===== src/rtl/hbridge_pkg.sv =====
// hbridge_pkg: shared phase-width helper, quadrant codes and bridge output modes
package hbridge_pkg;
  localparam logic [1:0] QUAD_0 = 2'd0;
  localparam logic [1:0] QUAD_1 = 2'd1;
  localparam logic [1:0] QUAD_2 = 2'd2;
  localparam logic [1:0] QUAD_3 = 2'd3;
  typedef enum logic [1:0] {MODE_OFF, MODE_BRAKE, MODE_DRIVE} mode_t;
  function automatic int phase_bits(input int ms_log2_max);
    return ms_log2_max + 2;
  endfunction
endpackage


===== src/rtl/sine_quarter_lut.sv =====
// sine_quarter_lut: registered dual-port quarter-wave sine ROM, N+1 entries built at elaboration
module sine_quarter_lut #(
  parameter int PWM_WIDTH = 8,
  parameter int MS_LOG2_MAX = 8
) (
  input  logic                   clk,
  input  logic                   resetn,
  input  logic [MS_LOG2_MAX:0]   idx_a,
  input  logic [MS_LOG2_MAX:0]   idx_b,
  output logic [PWM_WIDTH-1:0]   mag_a,
  output logic [PWM_WIDTH-1:0]   mag_b
);
  localparam int N = 1 << MS_LOG2_MAX;
  logic [PWM_WIDTH-1:0] rom [0:N];
  function automatic logic [PWM_WIDTH-1:0] lut_val(input int k);
    real s;
    s = $sin(3.141592653589793 * real'(k) / (2.0 * real'(N)));
    return PWM_WIDTH'($rtoi(s * real'((1 << PWM_WIDTH) - 1) + 0.5));
  endfunction
  for (genvar k = 0; k <= N; k++) begin : g_rom
    assign rom[k] = lut_val(k);
  end
  always_ff @(posedge clk or negedge resetn)
    if (!resetn) begin
      mag_a <= '0;
      mag_b <= '0;
    end else begin
      mag_a <= rom[idx_a];
      mag_b <= rom[idx_b];
    end
endmodule


===== src/rtl/microstep_hbridge.sv =====
// microstep_hbridge: step/dir to sine/cosine microstepping dual H-bridge with wrap-aligned PWM
module microstep_hbridge
  import hbridge_pkg::*;
#(
  parameter int PWM_WIDTH = 8,
  parameter int MS_LOG2_MAX = 8,
  parameter int IDLE_BITS = 20,
  localparam int PHASE_BITS = phase_bits(MS_LOG2_MAX)
) (
  input  logic                  clk,
  input  logic                  resetn,
  input  logic                  step,
  input  logic                  dir,
  input  logic                  enable,
  input  logic                  brake,
  input  logic [3:0]            microstep_log2,
  input  logic [7:0]            current,
  input  logic [7:0]            idle_current,
  output logic                  phase_a1,
  output logic                  phase_a2,
  output logic                  phase_b1,
  output logic                  phase_b2,
  output logic                  vref_a,
  output logic                  vref_b,
  output logic                  idle,
  output logic [PHASE_BITS-1:0] electrical_phase
);
  localparam logic [MS_LOG2_MAX:0] FULL = {1'b1, {MS_LOG2_MAX{1'b0}}};
  logic step_r, step_q, en_r, brk_r, accept, wrap, odd;
  logic sa_l, sb_l, sa_p, sb_p, sa, sb, vref_a_r, vref_b_r;
  logic [PWM_WIDTH-1:0] pwm_cnt, mag_a, mag_b, pend_a, pend_b, duty_a, duty_b, brake_duty, lim_a, lim_b;
  logic [IDLE_BITS-1:0] idle_cnt;
  logic [MS_LOG2_MAX:0] i_ext, idx_a, idx_b;
  logic [PHASE_BITS-1:0] inc;
  logic [1:0] q;
  logic [7:0] cur;
  int ms_c;
  mode_t mode;
  function automatic logic [PWM_WIDTH-1:0] scale(input logic [PWM_WIDTH-1:0] m, input logic [7:0] c);
    logic [PWM_WIDTH+7:0] p;
    p = {8'b0, m} * {{PWM_WIDTH{1'b0}}, c};
    return p[PWM_WIDTH+7:8];
  endfunction
  always_comb begin
    idle = &idle_cnt;
    cur = idle ? idle_current : current;
    accept = step_r & ~step_q & en_r & ~brk_r;
    wrap = &pwm_cnt;
    ms_c = (int'(microstep_log2) > MS_LOG2_MAX) ? MS_LOG2_MAX : int'(microstep_log2);
    inc = PHASE_BITS'(1) << (MS_LOG2_MAX - ms_c);
    q = electrical_phase[PHASE_BITS-1 -: 2];
    odd = (q == QUAD_1) | (q == QUAD_3);
    i_ext = {1'b0, electrical_phase[MS_LOG2_MAX-1:0]};
    idx_a = odd ? FULL - i_ext : i_ext;
    idx_b = odd ? i_ext : FULL - i_ext;
    brake_duty = scale({PWM_WIDTH{1'b1}}, cur);
    lim_a = brk_r ? brake_duty : duty_a;
    lim_b = brk_r ? brake_duty : duty_b;
    mode = ~en_r ? MODE_OFF : brk_r ? MODE_BRAKE : MODE_DRIVE;
    phase_a1 = (mode == MODE_BRAKE) | ((mode == MODE_DRIVE) & sa);
    phase_a2 = (mode == MODE_BRAKE) | ((mode == MODE_DRIVE) & ~sa);
    phase_b1 = (mode == MODE_BRAKE) | ((mode == MODE_DRIVE) & sb);
    phase_b2 = (mode == MODE_BRAKE) | ((mode == MODE_DRIVE) & ~sb);
    vref_a = (mode != MODE_OFF) & vref_a_r;
    vref_b = (mode != MODE_OFF) & vref_b_r;
  end
  sine_quarter_lut #(.PWM_WIDTH(PWM_WIDTH), .MS_LOG2_MAX(MS_LOG2_MAX)) u_lut (
    .clk(clk), .resetn(resetn), .idx_a(idx_a), .idx_b(idx_b), .mag_a(mag_a), .mag_b(mag_b)
  );
  always_ff @(posedge clk or negedge resetn)
    if (!resetn) begin
      {step_r, step_q, en_r, brk_r, vref_a_r, vref_b_r} <= '0;
      {sa_l, sb_l, sa_p, sb_p, sa, sb} <= '1;
      pwm_cnt <= '0;
      idle_cnt <= '0;
      electrical_phase <= '0;
      {pend_a, pend_b, duty_a, duty_b} <= '0;
    end else begin
      step_r <= step;
      step_q <= step_r;
      en_r <= enable;
      brk_r <= brake;
      pwm_cnt <= pwm_cnt + 1'b1;
      if (accept) electrical_phase <= dir ? electrical_phase + inc : electrical_phase - inc;
      idle_cnt <= accept ? '0 : idle ? idle_cnt : idle_cnt + 1'b1;
      sa_l <= (q == QUAD_0) | (q == QUAD_1);
      sb_l <= (q == QUAD_0) | (q == QUAD_3);
      pend_a <= scale(mag_a, cur);
      pend_b <= scale(mag_b, cur);
      sa_p <= sa_l;
      sb_p <= sb_l;
      // active duty/sign only move at the period boundary so a PWM period is never torn
      if (wrap) begin
        duty_a <= pend_a;
        duty_b <= pend_b;
        sa <= sa_p;
        sb <= sb_p;
      end
      vref_a_r <= pwm_cnt < lim_a;
      vref_b_r <= pwm_cnt < lim_b;
    end
endmodule


===== config.mk =====
export PLATFORM = asap7
export DESIGN_NAME = microstep_hbridge
export DESIGN_NICKNAME = d
export VERILOG_FILES = /design/src/rtl/hbridge_pkg.sv /design/src/rtl/sine_quarter_lut.sv /design/src/rtl/microstep_hbridge.sv
export SDC_FILE = /design/constraint.sdc
export NUM_CORES = 1
export LEC_CHECK = 0
export ABC_AREA = 1
export BUFFER_PORTS_ARGS = -buffer_cell BUFx2_ASAP7_75t_R
export CAP_MARGIN = 5
export CORE_ASPECT_RATIO = 0.7
export CORE_MARGIN = 2
export CORE_UTILIZATION = 58
export CORNER = TC
export CTS_CLUSTER_DIAMETER = 5
export DETAILED_ROUTE_END_ITERATION = 12
export PLACE_DENSITY = 0.74
export SYNTH_ARGS = -nofsm -noshare
export SYNTH_HDL_FRONTEND = slang
export SYNTH_SLANG_ARGS = --single-unit

===== constraint.sdc =====
# times in ps, capacitances in fF
create_clock -name clk -period 1320 [get_ports clk]
set_input_delay 330 -clock clk [delete_from_list [all_inputs] [get_ports clk]]
set_output_delay 330 -clock clk [all_outputs]
set_load 1 [all_outputs]

---- Word-level counts from Yosys, hierarchy flattened ----
Memories as Yosys holds them, arrays and structs flattened. A register that Yosys moved wholly into a read port is not among the register bits.
Cells that the tools add are included.
operators by class
  $add $sub $neg .......................... 6
  eq/ne operators ......................... 5
  muxes and demuxes ....................... 11
  multiply operators ...................... 3
  bitwise logic cells ..................... 22
  order comparisons ....................... 3
  reductions and logical operators ........ 6
  shifts and indexed selects .............. 1
operators with widths
  cell                                                   number
  2-to-1 mux 20 bit                                      2
  multiplier 8 x 8 -> 16 bit                             2
  << shifter 1 x 32 -> 10 bit (first input constant)     1
  2-to-1 mux 8 bit                                       3
  adder 20 x 1 -> 20 bit (second input constant)         1
  NOT 9 -> 10 bit                                        2
  AND reduction 20 bit                                   1
  2-to-1 mux 9 bit                                       2
  less-than comparator 8 bit                             2
  multiplier 8 x 8 -> 16 bit (first input constant)      1
  adder 10 bit                                           1
  2-to-1 mux 10 bit                                      1
  subtractor 10 bit                                      1
  AND 1 bit                                              9
  subtractor 9 x 8 -> 9 bit (first input constant)       1
  adder 8 x 1 -> 8 bit (second input constant)           1
  AND reduction 8 bit                                    1
  bitwise OR 1 bit                                       7
  subtractor 4 x 4 -> 5 bit (first input constant)       1
  equality test 2 x 1 -> 1 bit (second input constant)   2
  equality test 2 bit (second input constant)            2
  greater-than comparator 4 bit (second input constant)  1
  2-to-1 mux 2 bit                                       2
  2-to-1 mux 4 bit                                       1
  5 further kinds                                        9
storage, ports and cells
  bits of input ports ..................... 26
  bits in read-only memories .............. 8,192
  memories ................................ 2
  register bits after elaboration ......... 82
  word-level logic and storage cells ...... 78
  output and inout bits ................... 17
memory list
  name             depth  width  read ports  clocked after Yosys merged registers in  wr ports  line                    source
  (no name shown)  512    8      1           1                                        0         sine_quarter_lut.sv:28  mag_a <= rom[idx_a];
  (no name shown)  512    8      1           1                                        0         sine_quarter_lut.sv:29  mag_b <= rom[idx_b];

---- Depth between registers and ports, before layout ----
Gate-level depths: netlist of the first run.
  depth in word-level cells ............... 6
  mapped depth ............................ 33

---- By module ----
From an unflattened synthesis of the first run, not the netlist that was laid out.
second synthesis, totals
  cells, all modules ...................... 1,944
  area total of the unflattened synthesis .. 218.904 um^2
by module, submodules not included
  module             area an instance (um^2)  cells each  seq. area each (um^2)  times used
  microstep_hbridge  157.581                  1,348       31.085                 1
  sine_quarter_lut   61.323                   596         6.065                  1

---- Least setup slack after synthesis of the first run ----
OpenSTA, ideal clock, no wires.
  path kind ............................... in2reg
  start point ............................. in idle_current[3]
  end point ............................... reg vref_a_r
  arrival ................................. 1,103.0 ps
  buffers on the path ..................... 1
  cell stages on the path ................. 20
  path slack .............................. 194.0 ps
  cells stage by stage .................... AND4x1 > NOR2x2 > BUFx2 > FAx1 > INVx1 > FAx1 > INVx1 > XOR2x2 > FAx1 > INVx1 > OAI21x1 > OAI21x1 > AOI21x1 > OAI21x1 > AND2x4 > OAI21x1 > XOR2x1 > NAND2x1 > NOR2x1 > AOI21x1
on the way
  cells in the longest elaborated chain, start to end .. 4
ends and longest elaborated chain
  element                     line                     source
  from (decl)                 microstep_hbridge.sv:18  input logic [7:0] idle_current,
  2-to-1 mux 8 bit            microstep_hbridge.sv:46  cur = idle ? idle_current : current;
  multiplier 8 x 8 -> 16 bit  microstep_hbridge.sv:41  p = {8'b0, m} * {{PWM_WIDTH{1'b0}}, c};
  2-to-1 mux 8 bit            microstep_hbridge.sv:57  lim_a = brk_r ? brake_duty : duty_a;
  less-than comparator 8 bit  microstep_hbridge.sv:99  vref_a_r <= pwm_cnt < lim_a;
  to (signal assigned)        microstep_hbridge.sv:99
  to (decl)                   microstep_hbridge.sv:30  logic sa_l, sb_l, sa_p, sb_p, sa, sb, vref_a_r, vref_b_r;
No other way between the ends.
A chain may end at the register's enable or synchronous reset.

---- Worst setup path after layout of the first run ----
  start point ............................. in current[2]
  end point ............................... reg vref_a_r
on the way
  cells in the longest elaborated chain, start to end .. 4
ends and longest elaborated chain
  element                     line                     source
  from (decl)                 microstep_hbridge.sv:17  input logic [7:0] current,
  2-to-1 mux 8 bit            microstep_hbridge.sv:46
  multiplier 8 x 8 -> 16 bit  microstep_hbridge.sv:41
  2-to-1 mux 8 bit            microstep_hbridge.sv:57
  less-than comparator 8 bit  microstep_hbridge.sv:99
No other way between the ends.

==> impl_metrics.tcl, run 1 <==
set metrics [dict create \
    dp.cells 1952 \
    tightest_slew_ps 251 \
    critPathKind "in2reg" \
    nFillCells 1815 \
    ant_nets 0 \
    yosysTopAreaCellShare_pct 18.6 \
    status "completed" \
    num_vias 14900 \
    drtIter0Drc 336 \
    drive_gt1_share_pct 23.9 \
    start_util_pct 59.7 \
    worstPathRequired_ps 1361 \
    hold_viol_final 0 \
    async_reset_ff_share_pct 100 \
    wl_m3_um 1940 \
    via_per_inst 7.55 \
    htreeDepth 3 \
    avgRoutedWirePerCell_um 2.11 \
    ys_types 44 \
    die_w_um 26.2 \
    clkTransAtPathRegs_ps 21 \
    cap_violations 0 \
    dieArea_um2 510 \
    crit_path_top_delay_cell "FAx1" \
    finalCritPeriodShare_pct 87.6 \
    clock_latency_ps 60 \
    arrival_ps 1198 \
    cp_common_cell "OAI21x1" \
    ys_seq_area_share_pct 18.6 \
    cts_tree "done" \
    core_um2 334 \
    postSynthRegisterBits 98 \
    yosysTopAreaCell "DFFASRHQNx1" \
    netlist_area_um2 199 \
    critPathBufInv 4 \
    grt_overflow 0 \
    fin_area_um2 208 \
    min_path_type "reg2reg" \
    max_stage_delay_ps 185 \
    slew_headroom_pct 21.6 \
    area_growth_pct 4.42 \
    port_buffers 42 \
    ys_top_cells_by_area "DFFASRHQNx1 (19%), NOR2x1 (9.0%), FAx1 (8.1%)" \
    place.gp.congestion 0.629 \
    yosys_warnings 1 \
    min_period_ps 1157 \
    syn_inst 1767 \
    slew_violations 0 \
    startpoint_type "input pin" \
    postCtsSetupBuffers 0 \
    synth_ff_type "DFFASRHQNx1" \
    grt_pass1_vias 13500 \
    cts_hold_buf 0 \
    postSynthAreaPerCell_um2 0.113 \
    post_cts_resized 0 \
    grt_max_degree 55 \
    top_layer_used "M5" \
    critPathTopFamily "adder cells" \
    numCtsBuffers 9 \
    final.setup.tns_ps 0 \
    diodes 0 \
    register_area_um2 37.1 \
    finalNonFillerCells 1968 \
    cts_buffer_depth 2 \
    cp_max_fo 8 \
    grt_util_all_layers_pct 9.88 \
    clock-root-buffer "BUFx8" \
    drc 0 \
    setup_viol 0 \
    placementRows 56 \
    rsz0062_at_grt "no" \
    multi_input_area_um2 144 \
    pin_count 43 \
    maxClockFrequency_mhz 865 \
    dr.pass1.iters 5 \
    clock_skew_ps 4.59 \
    route.m4.wl_um 567 \
    routed_wl_um 4140 \
    clkSinkCount 98 \
    end_kind "flop" \
    fin_nets 1956 \
    die_y_um 19.5 \
    path_cells "BUFx2, NAND2x1, OAI21x1, INVx1, FAx1, INVx2, OAI21x1, NOR2x1, AO21x1, XOR2x2, XOR2x2, FAx1, INVx1, OAI21x1, OAI21x1, AOI21x1, OAI21x1, AND2x4, OAI21x1, XOR2x1, NAND2x1, NOR2x1, AOI21x1" \
    wl_m2_um 1560 \
    grt_pass1_wl_um 6730 \
    dp_hpwl_um 3320 \
    post_dp_cell_area_um2 205 \
]
-- worst register-to-register path, stage by stage (launching register included) --
cell         delay (ps)
DFFASRHQNx1          78
NOR2x2               24
NAND2x2              20
NOR2x2               19
AND2x4               24
NAND2x2              44
NAND2x1              35
NAND2x2              21
INVx2                20
FAx1                181
INVx2                64
OAI21x1              42
NOR2x1               28
AO21x1               24
XOR2x2               31
XOR2x2               37
FAx1                122
INVx1                51
OAI21x1              26
OAI21x1              28
AOI21x1              16
OAI21x1              19
AND2x4               25
OAI21x1              18
XOR2x1               32
NAND2x1              16
NOR2x1               12
AOI21x1              13
-- final timing paths --
path / slack, ps / cells after the start / startpoint / end
setup / recovery: 163 / 23 / current[2] / vref_a_r
hold / removal: 44 / 1 / sa_l / sa_p
setup reg to reg: 230 / 27 / idle_cnt[14] / vref_a_r
hold reg to reg: 44 / 1 / sa_l / sa_p
max in group asynchronous: 867 / 2 / resetn / sa
min in group asynchronous: 281 / 1 / resetn / idle_cnt[12]
-- logic make-up after synthesis --
logic type	after synthesis	synth area share [%]
AOI/OAI and AO/OA	464	24.8
xor gates and xnor gates	111	8.94
adders and majority gates	90	8.81
buffers and inverters	368	9.35
DFF	98	18.6
other	1	0.0219
and+or+nand+nor	635	29.4
-- cells in the mapped netlist, types with 11 or more instances --
cell type / n
OAI21x1: 90
OA21x2: 58
BUFx2: 71
FAx1: 79
AO21x1: 169
NAND2x1: 152
AO32x1: 13
DFFASRHQNx1: 98
NOR2x1: 206
OR3x1: 47
MAJx2: 11
OA211x2: 31
AND3x1: 51
AND2x2: 120
INVx1: 282
AOI21x1: 69
NOR2x2: 14
XOR2x2: 99
NAND2x2: 11
-- final cells by class --
class	count	share of cell area (%)
clock buffers	10	0.841
clock inverters	6	0.609
inverters	292	6.23
multi-input cells	1300	69.0
flip-flops and latches	98	17.8
well taps	112	1.57
tie cells	98	2.06
repair buffers	52	1.90
-- placed cells by master (no fill, tap or decap), types with 9 or more instances in the layout --
cell type / n
BUFx2: 41
OR3x1: 47
NAND2x2: 11
MAJx2: 11
TIEHIx1: 98
DFFASRHQNx1: 98
XOR2x2: 99
NOR2x2: 14
NAND2x1: 152
OA211x2: 31
AO32x1: 13
OA21x2: 58
AND2x2: 120
INVx1: 282
NOR2x1: 206
AOI21x1: 69
AND3x1: 51
BUFx3: 11
XNOR2x2: 10
OAI21x1: 90
BUFx8: 10
AO21x1: 169
AO221x1: 9
FAx1: 79
-- layer usage --
layer | track usage (%) | vias up
M7 | 0 | -
M6 | 0 | 0
M5 | 1.39 | 0
M4 | 2.74 | 71
M3 | 18.7 | 1067
M2 | 25.5 | 8160
M1 | - | 5559
-- registers in the layout, summed over array words and instances (netlist names) --
signal,cells
brk_r,1
duty_a,8
duty_b,8
electrical_phase,10
en_r,1
idle_cnt,20
pend_a,8
pend_b,8
pwm_cnt,8
sa,1
sa_l,1
sa_p,1
sb,1
sb_l,1
sb_p,1
step_q,1
step_r,1
u_lut.mag_a,8
u_lut.mag_b,8
vref_a_r,1
vref_b_r,1
-- stage by stage --
| stage | util, % | hold slack [ps] | worst slack, ps |
|---|---|---|---|
| finish | 62.3 | 43.7 | 163 |
| CTS | 62.3 | 43.5 | 168 |
| global route | 62.3 | 44.8 | 128 |
| detailed placement | 61.4 | 47.0 | 99.9 |
| global placement | 61.4 | 47.1 | 119 |
| floorplan | - | 46.6 | 194 |
Power of run 1 is not shown: default switching activity piles up to over one toggle a cycle in this logic, so the estimate is an artifact.
==> run 2, diff against run 1 <==
--- a/config.mk
+++ b/config.mk
@@ -14,7 +14,8 @@
 export CORNER = TC
 export CTS_CLUSTER_DIAMETER = 5
 export DETAILED_ROUTE_END_ITERATION = 12
-export PLACE_DENSITY = 0.74
+export GPL_TIMING_DRIVEN = 0
+export PLACE_DENSITY = 0.73
 export SYNTH_ARGS = -nofsm -noshare
 export SYNTH_HDL_FRONTEND = slang
 export SYNTH_SLANG_ARGS = --single-unit
==> constraint.sdc (replaced) <==
# times in ps, capacitances in fF
create_clock -name clk -period 1320 [get_ports clk]
set_input_delay 330 -clock clk [delete_from_list [all_inputs] [get_ports clk]]
set_output_delay 330 -clock clk [all_outputs]
set_load 2 [all_outputs]
==> run 2 against run 1 <==
Routed wire length is 3.1% higher. Critical path type unchanged. Flip-flop and latch count stayed put. Final cell count is 3.4% higher. Clock skew is 1.3 ps higher. Count of clock-buffer cells in the layout stayed put. Via count is 2.3% higher. Cell area is 2.5% higher. First-iteration DRC count is 8.6% higher. Sequential share of layout area is 0.43 points lower. Worst setup slack worse by 37 ps. Die area stayed put. Non-clock buffer count is 67 higher.
==> impl_metrics.tcl, run 2 (same netlist as run 1, synthesis figures left out) <==
set metrics [dict create \
    min_path_type "reg2reg" \
    min_period_ps 1193 \
    crit_path_top_delay_cell "FAx1" \
    cts_tree "done" \
    dp_slack_ps 71.1 \
    pin_count 43 \
    worstReg2RegStart "idle_cnt[5]" \
    routed_wl_um 4270 \
    dp_hpwl_um 3570 \
    clkTransAtPathRegs_ps 21 \
    mostFrequentLayoutCells "INVx1 (282), NOR2x1 (206), AO21x1 (169), NAND2x1 (152), AND2x2 (120)" \
    avgRoutedWirePerCell_um 2.10 \
    nFillCells 1888 \
    grt_overflow 0 \
    critPathKind "in2reg" \
    area_growth_pct 6.99 \
    clkSinkCount 98 \
    cap_violations 0 \
    port_buffers 41 \
    fin_nets 2023 \
    cts_buffer_depth 2 \
    max_stage_delay_ps 162 \
    die_y_um 19.5 \
    num_vias 15200 \
    post_cts_resized 0 \
    arrival_ps 1234 \
    clock-root-buffer "BUFx8" \
    hp-start "pend_b[2]" \
    top_register "idle_cnt" \
    timing.final.ws_setup_ps 127 \
    cp_max_fo 10 \
    grt_pass1_wl_um 6820 \
    status "completed" \
    placementRows 56 \
    startpoint "idle_current[3]" \
    largest_reg_flops 20 \
    reg_top3 "idle_cnt (20), electrical_phase (10)" \
    numCtsBuffers 9 \
    slew_violations 0 \
    route.m4.wl_um 534 \
    register_area_um2 37.1 \
    worstPathRequired_ps 1360 \
    setup_viol 0 \
    wl_m3_um 2020 \
    final.setup.tns_ps 0 \
    finalCritPeriodShare_pct 90.4 \
    dr.pass1.iters 4 \
    final_common_cell "INVx1" \
    grt_pass1_vias 13400 \
    rsz0062_at_grt "no" \
    grt_max_degree 44 \
    final_core_util_pct 63.9 \
    diodes 0 \
    core_um2 334 \
    tightest_slew_ps 173 \
    wl_m2_um 1650 \
    maxClockFrequency_mhz 838 \
    drive_gt1_share_pct 26.6 \
    grt_util_all_layers_pct 10.1 \
    clock_skew_ps 5.90 \
    via_per_inst 7.47 \
    slew_headroom_pct 45.8 \
    clock_latency_ps 60 \
    die_w_um 26.2 \
    dieArea_um2 510 \
    end_kind "flop" \
    drtIter0Drc 365 \
    multi_input_area_um2 144 \
    cts_hold_buf 0 \
    startpoint_type "input pin" \
    drc 0 \
    postCtsSetupBuffers 0 \
    path_cells "BUFx2, AND4x1, NOR2x2, BUFx2, FAx1, INVx1, FAx1, INVx1, XOR2x2, FAx1, INVx1, OAI21x1, NAND2x1, AOI21x1, OAI21x1, AND2x2, OAI21x1, XOR2x2, NAND2x1, NOR2x1, AOI21x1" \
    htreeDepth 3 \
    start_util_pct 59.7 \
    place.gp.congestion 0.628 \
    hold_viol_final 0 \
    ant_nets 0 \
]
-- run 2: cell types whose count changed in the layout (fill, tap and decap cells not counted), sizes merged --
| cell | previous run | this run |
|---|---|---|
| BUF | 62 | 129 |
| INV | 295 | 297 |
| CKINVDC | 3 | 1 |
-- run 2: worst paths after layout --
kind / end / slack [ps] / cells past startpoint
setup / recovery: vref_a_r / 127 / 21
hold / removal: duty_b[2] / 47 / 1
setup reg to reg: vref_a_r / 214 / 27
hold reg to reg: duty_b[2] / 47 / 1
max in group asynchronous: pend_a[1] / 950 / 2
min in group asynchronous: idle_cnt[4] / 272 / 1
-- run 2: layer usage --
metal / global-route usage (%) / vias up / part of all wire (%)
M1: - / 5695 / -
M2: 25.9 / 8397 / 39
M3: 19.3 / 1032 / 47
M4: 2.78 / 70 / 13
M5: 1.43 / 4 / 1.5
M6: 0 / 0 / 0
M7: 0 / - / 0
-- run 2: worst max-delay path, delay by kind of cell --
family                   cells  cell delay (ps)
AO/OA/AOI/OAI                5               91
XOR/XNOR                     2               67
adder cells (fa/ha/maj)      3              370
buffers and inverters        5              207
AND/OR/NAND/NOR              6              153
-- run 2: per-stage QoR --
step           instance area, um2  std cells  hold slack [ps]
2_1_floorplan                 204       1864             46.6
3_3_place_gp                  210       2017             50.4
3_5_place_dp                  211       2019             51.0
4_1_cts                       213       2035             47.2
5_1_grt                       213       2035             50.0
6_report                      213       2035             47.5
-- run 2: cell type report --
| cell class | instances | share of cell area (%) |
|---|---|---|
| flip-flops and latches | 98 | 17.4 |
| inverters | 292 | 6.08 |
| clock inverters | 6 | 0.431 |
| plain buffers | 76 | 2.66 |
| multi-input cells | 1300 | 67.3 |
| tie cells | 98 | 2.01 |
| well taps | 112 | 1.53 |
| repair buffers | 43 | 1.76 |
| clock buffers | 10 | 0.820 |
Power of run 2 is left out for the same reason.
==> run 3, diff against run 2 <==
--- a/config.mk
+++ b/config.mk
@@ -15,7 +15,7 @@
 export CTS_CLUSTER_DIAMETER = 5
 export DETAILED_ROUTE_END_ITERATION = 12
 export GPL_TIMING_DRIVEN = 0
-export PLACE_DENSITY = 0.73
+export PLACE_DENSITY = 0.87
 export SYNTH_ARGS = -nofsm -noshare
 export SYNTH_HDL_FRONTEND = slang
 export SYNTH_SLANG_ARGS = --single-unit
==> run 3 against run 2 <==
Fmax increased by 2.5%. First-iteration DRC count increased by 24%. Die area is the same. Utilization is 0.074 points lower. Worst setup slack improved by 29 ps. Clock skew shrank 0.43 ps. Cell area shrank 0.12%. Worst hold slack worse by 2.0 ps. Global-route usage down 0.20 points. Routed wire length decreased by 2.3%. Critical path type unchanged.
==> impl_metrics.tcl, run 3 (same netlist as run 1, synthesis figures left out) <==
set metrics [dict create \
    status "completed" \
    ant_nets 0 \
    largest_reg_flops 20 \
    worstReg2RegStart "idle_cnt[5]" \
    top_register "idle_cnt" \
    mostFrequentLayoutCells "INVx1 (282), NOR2x1 (206), AO21x1 (169), NAND2x1 (152), AND2x2 (120)" \
    worstPathRequired_ps 1361 \
    die_y_um 19.5 \
    cap_violations 0 \
    end_kind "flop" \
    cts_hold_buf 0 \
    clock-root-buffer "BUFx8" \
    postCtsSetupBuffers 0 \
    numCtsBuffers 9 \
    drive_gt1_share_pct 26.6 \
    core_um2 334 \
    clock_skew_ps 5.47 \
    grt_overflow 0 \
    setup_viol 0 \
    clkTransAtPathRegs_ps 18 \
    grt_util_all_layers_pct 9.91 \
    via_per_inst 7.54 \
    placementRows 56 \
    grt_max_degree 37 \
    place.gp.congestion 0.644 \
    slew_headroom_pct 47.3 \
    arrival_ps 1206 \
    hold_viol_final 0 \
    dr.pass1.iters 4 \
    rrSetupSlack_ps 231 \
    dp_hpwl_um 3500 \
    slew_violations 0 \
    dieArea_um2 510 \
    finalCritPeriodShare_pct 88.2 \
    maxClockFrequency_mhz 859 \
    tightest_slew_ps 169 \
    rsz0062_at_grt "no" \
    nFillCells 1684 \
    grt_pass1_vias 14000 \
    min_path_type "reg2reg" \
    cts_buffer_depth 2 \
    num_vias 15300 \
    avgRoutedWirePerCell_um 2.05 \
    die_w_um 26.2 \
    clock_latency_ps 59 \
    diodes 0 \
    port_buffers 41 \
    drtIter0Drc 454 \
    startpoint_type "input pin" \
    drc 0 \
    grt_pass1_wl_um 6790 \
    htreeDepth 3 \
    final_common_cell "INVx1" \
    min_to "sa_p" \
    min_period_ps 1164 \
    reg_top3 "idle_cnt (20), electrical_phase (10)" \
    start_util_pct 59.7 \
    critPathKind "in2reg" \
    final.setup.tns_ps 0 \
    post_cts_resized 0 \
    clkSinkCount 98 \
    hp-start "sa_l" \
    r2r_end "vref_a_r" \
    cp_max_fo 10 \
    r2r_cells 27 \
    min_path_cells 1 \
    area_growth_pct 6.87 \
    fin_nets 2023 \
    cts_tree "done" \
    pin_count 43 \
    routed_wl_um 4170 \
]
## run 3: cell count changes in the layout (fill, tap and decap cells not counted)
cell	previous run	this run
BUFx2	111	113
INVx5	3	1
BUFx10	0	1
BUFx16f	1	2
BUFx24	1	0
BUFx8	10	9
CKINVDCx5p33	0	1
CKINVDCx6p67	1	0
INVx3	1	2
INVx8	1	0
## run 3: worst max-delay path by stage
stage,start,endpoint,slack [ps],cells after the start
2_1_floorplan,idle_current[3],vref_a_r,194,20
3_3_place_gp,idle_current[3],vref_a_r,102,21
3_5_place_dp,idle_current[3],vref_a_r,87,21
4_1_cts,idle_current[3],vref_a_r,154,21
5_1_grt,idle_current[3],vref_a_r,116,21
6_report,idle_current[3],vref_a_r,156,21
## run 3: critical path: stages
cell	delay, ps
BUFx2	13
AND4x1	36
NOR2x2	31
BUFx2	51
FAx1	81
INVx1	31
FAx1	158
INVx1	54
XOR2x2	37
FAx1	121
INVx1	50
OAI21x1	25
OAI21x1	27
AOI21x1	16
OAI21x1	21
AND2x4	25
OAI21x1	19
XOR2x1	31
NAND2x1	14
NOR2x1	13
AOI21x1	13
## run 3: metal layers
layer | wire [um] | share of wire, % | vias up | track usage (%)
M5 | 88 | 2.1 | 2 | 1.76
M2 | 1460 | 35 | 8337 | 24.4
M7 | 0 | 0 | - | 0
M6 | 1 | 0.024 | 0 | 0
M1 | - | - | 5698 | -
M4 | 572 | 14 | 100 | 2.46
M3 | 2050 | 49 | 1202 | 19.6
## run 3: layout make-up
class | count | area [um2] | area share, %
multi-input combinational | 1300 | 144 | 67.4
buffer | 76 | 5.67 | 2.66
tap | 112 | 3.27 | 1.53
sequential | 98 | 37.1 | 17.4
tie | 98 | 4.29 | 2.01
clock buffer | 12 | 1.92 | 0.903
clock inverter | 4 | 0.612 | 0.287
timing repair buffer | 43 | 3.65 | 1.71
inverter | 292 | 13.0 | 6.08
## run 3: through the flow
step / cell area (um2) / std cells / setup WS [ps] / utilization [%] / hold WS [ps]
after floorplan: 204 / 1864 / 194 / - / 46.6
after global placement: 210 / 2017 / 102 / 62.8 / 46.8
after detailed placement: 211 / 2019 / 86.9 / 63.0 / 47.9
after CTS: 213 / 2035 / 154 / 63.8 / 46.2
after global routing: 213 / 2035 / 116 / 63.8 / 46.1
final: 213 / 2035 / 156 / 63.8 / 45.5
Power of run 3 is left out for the same reason.
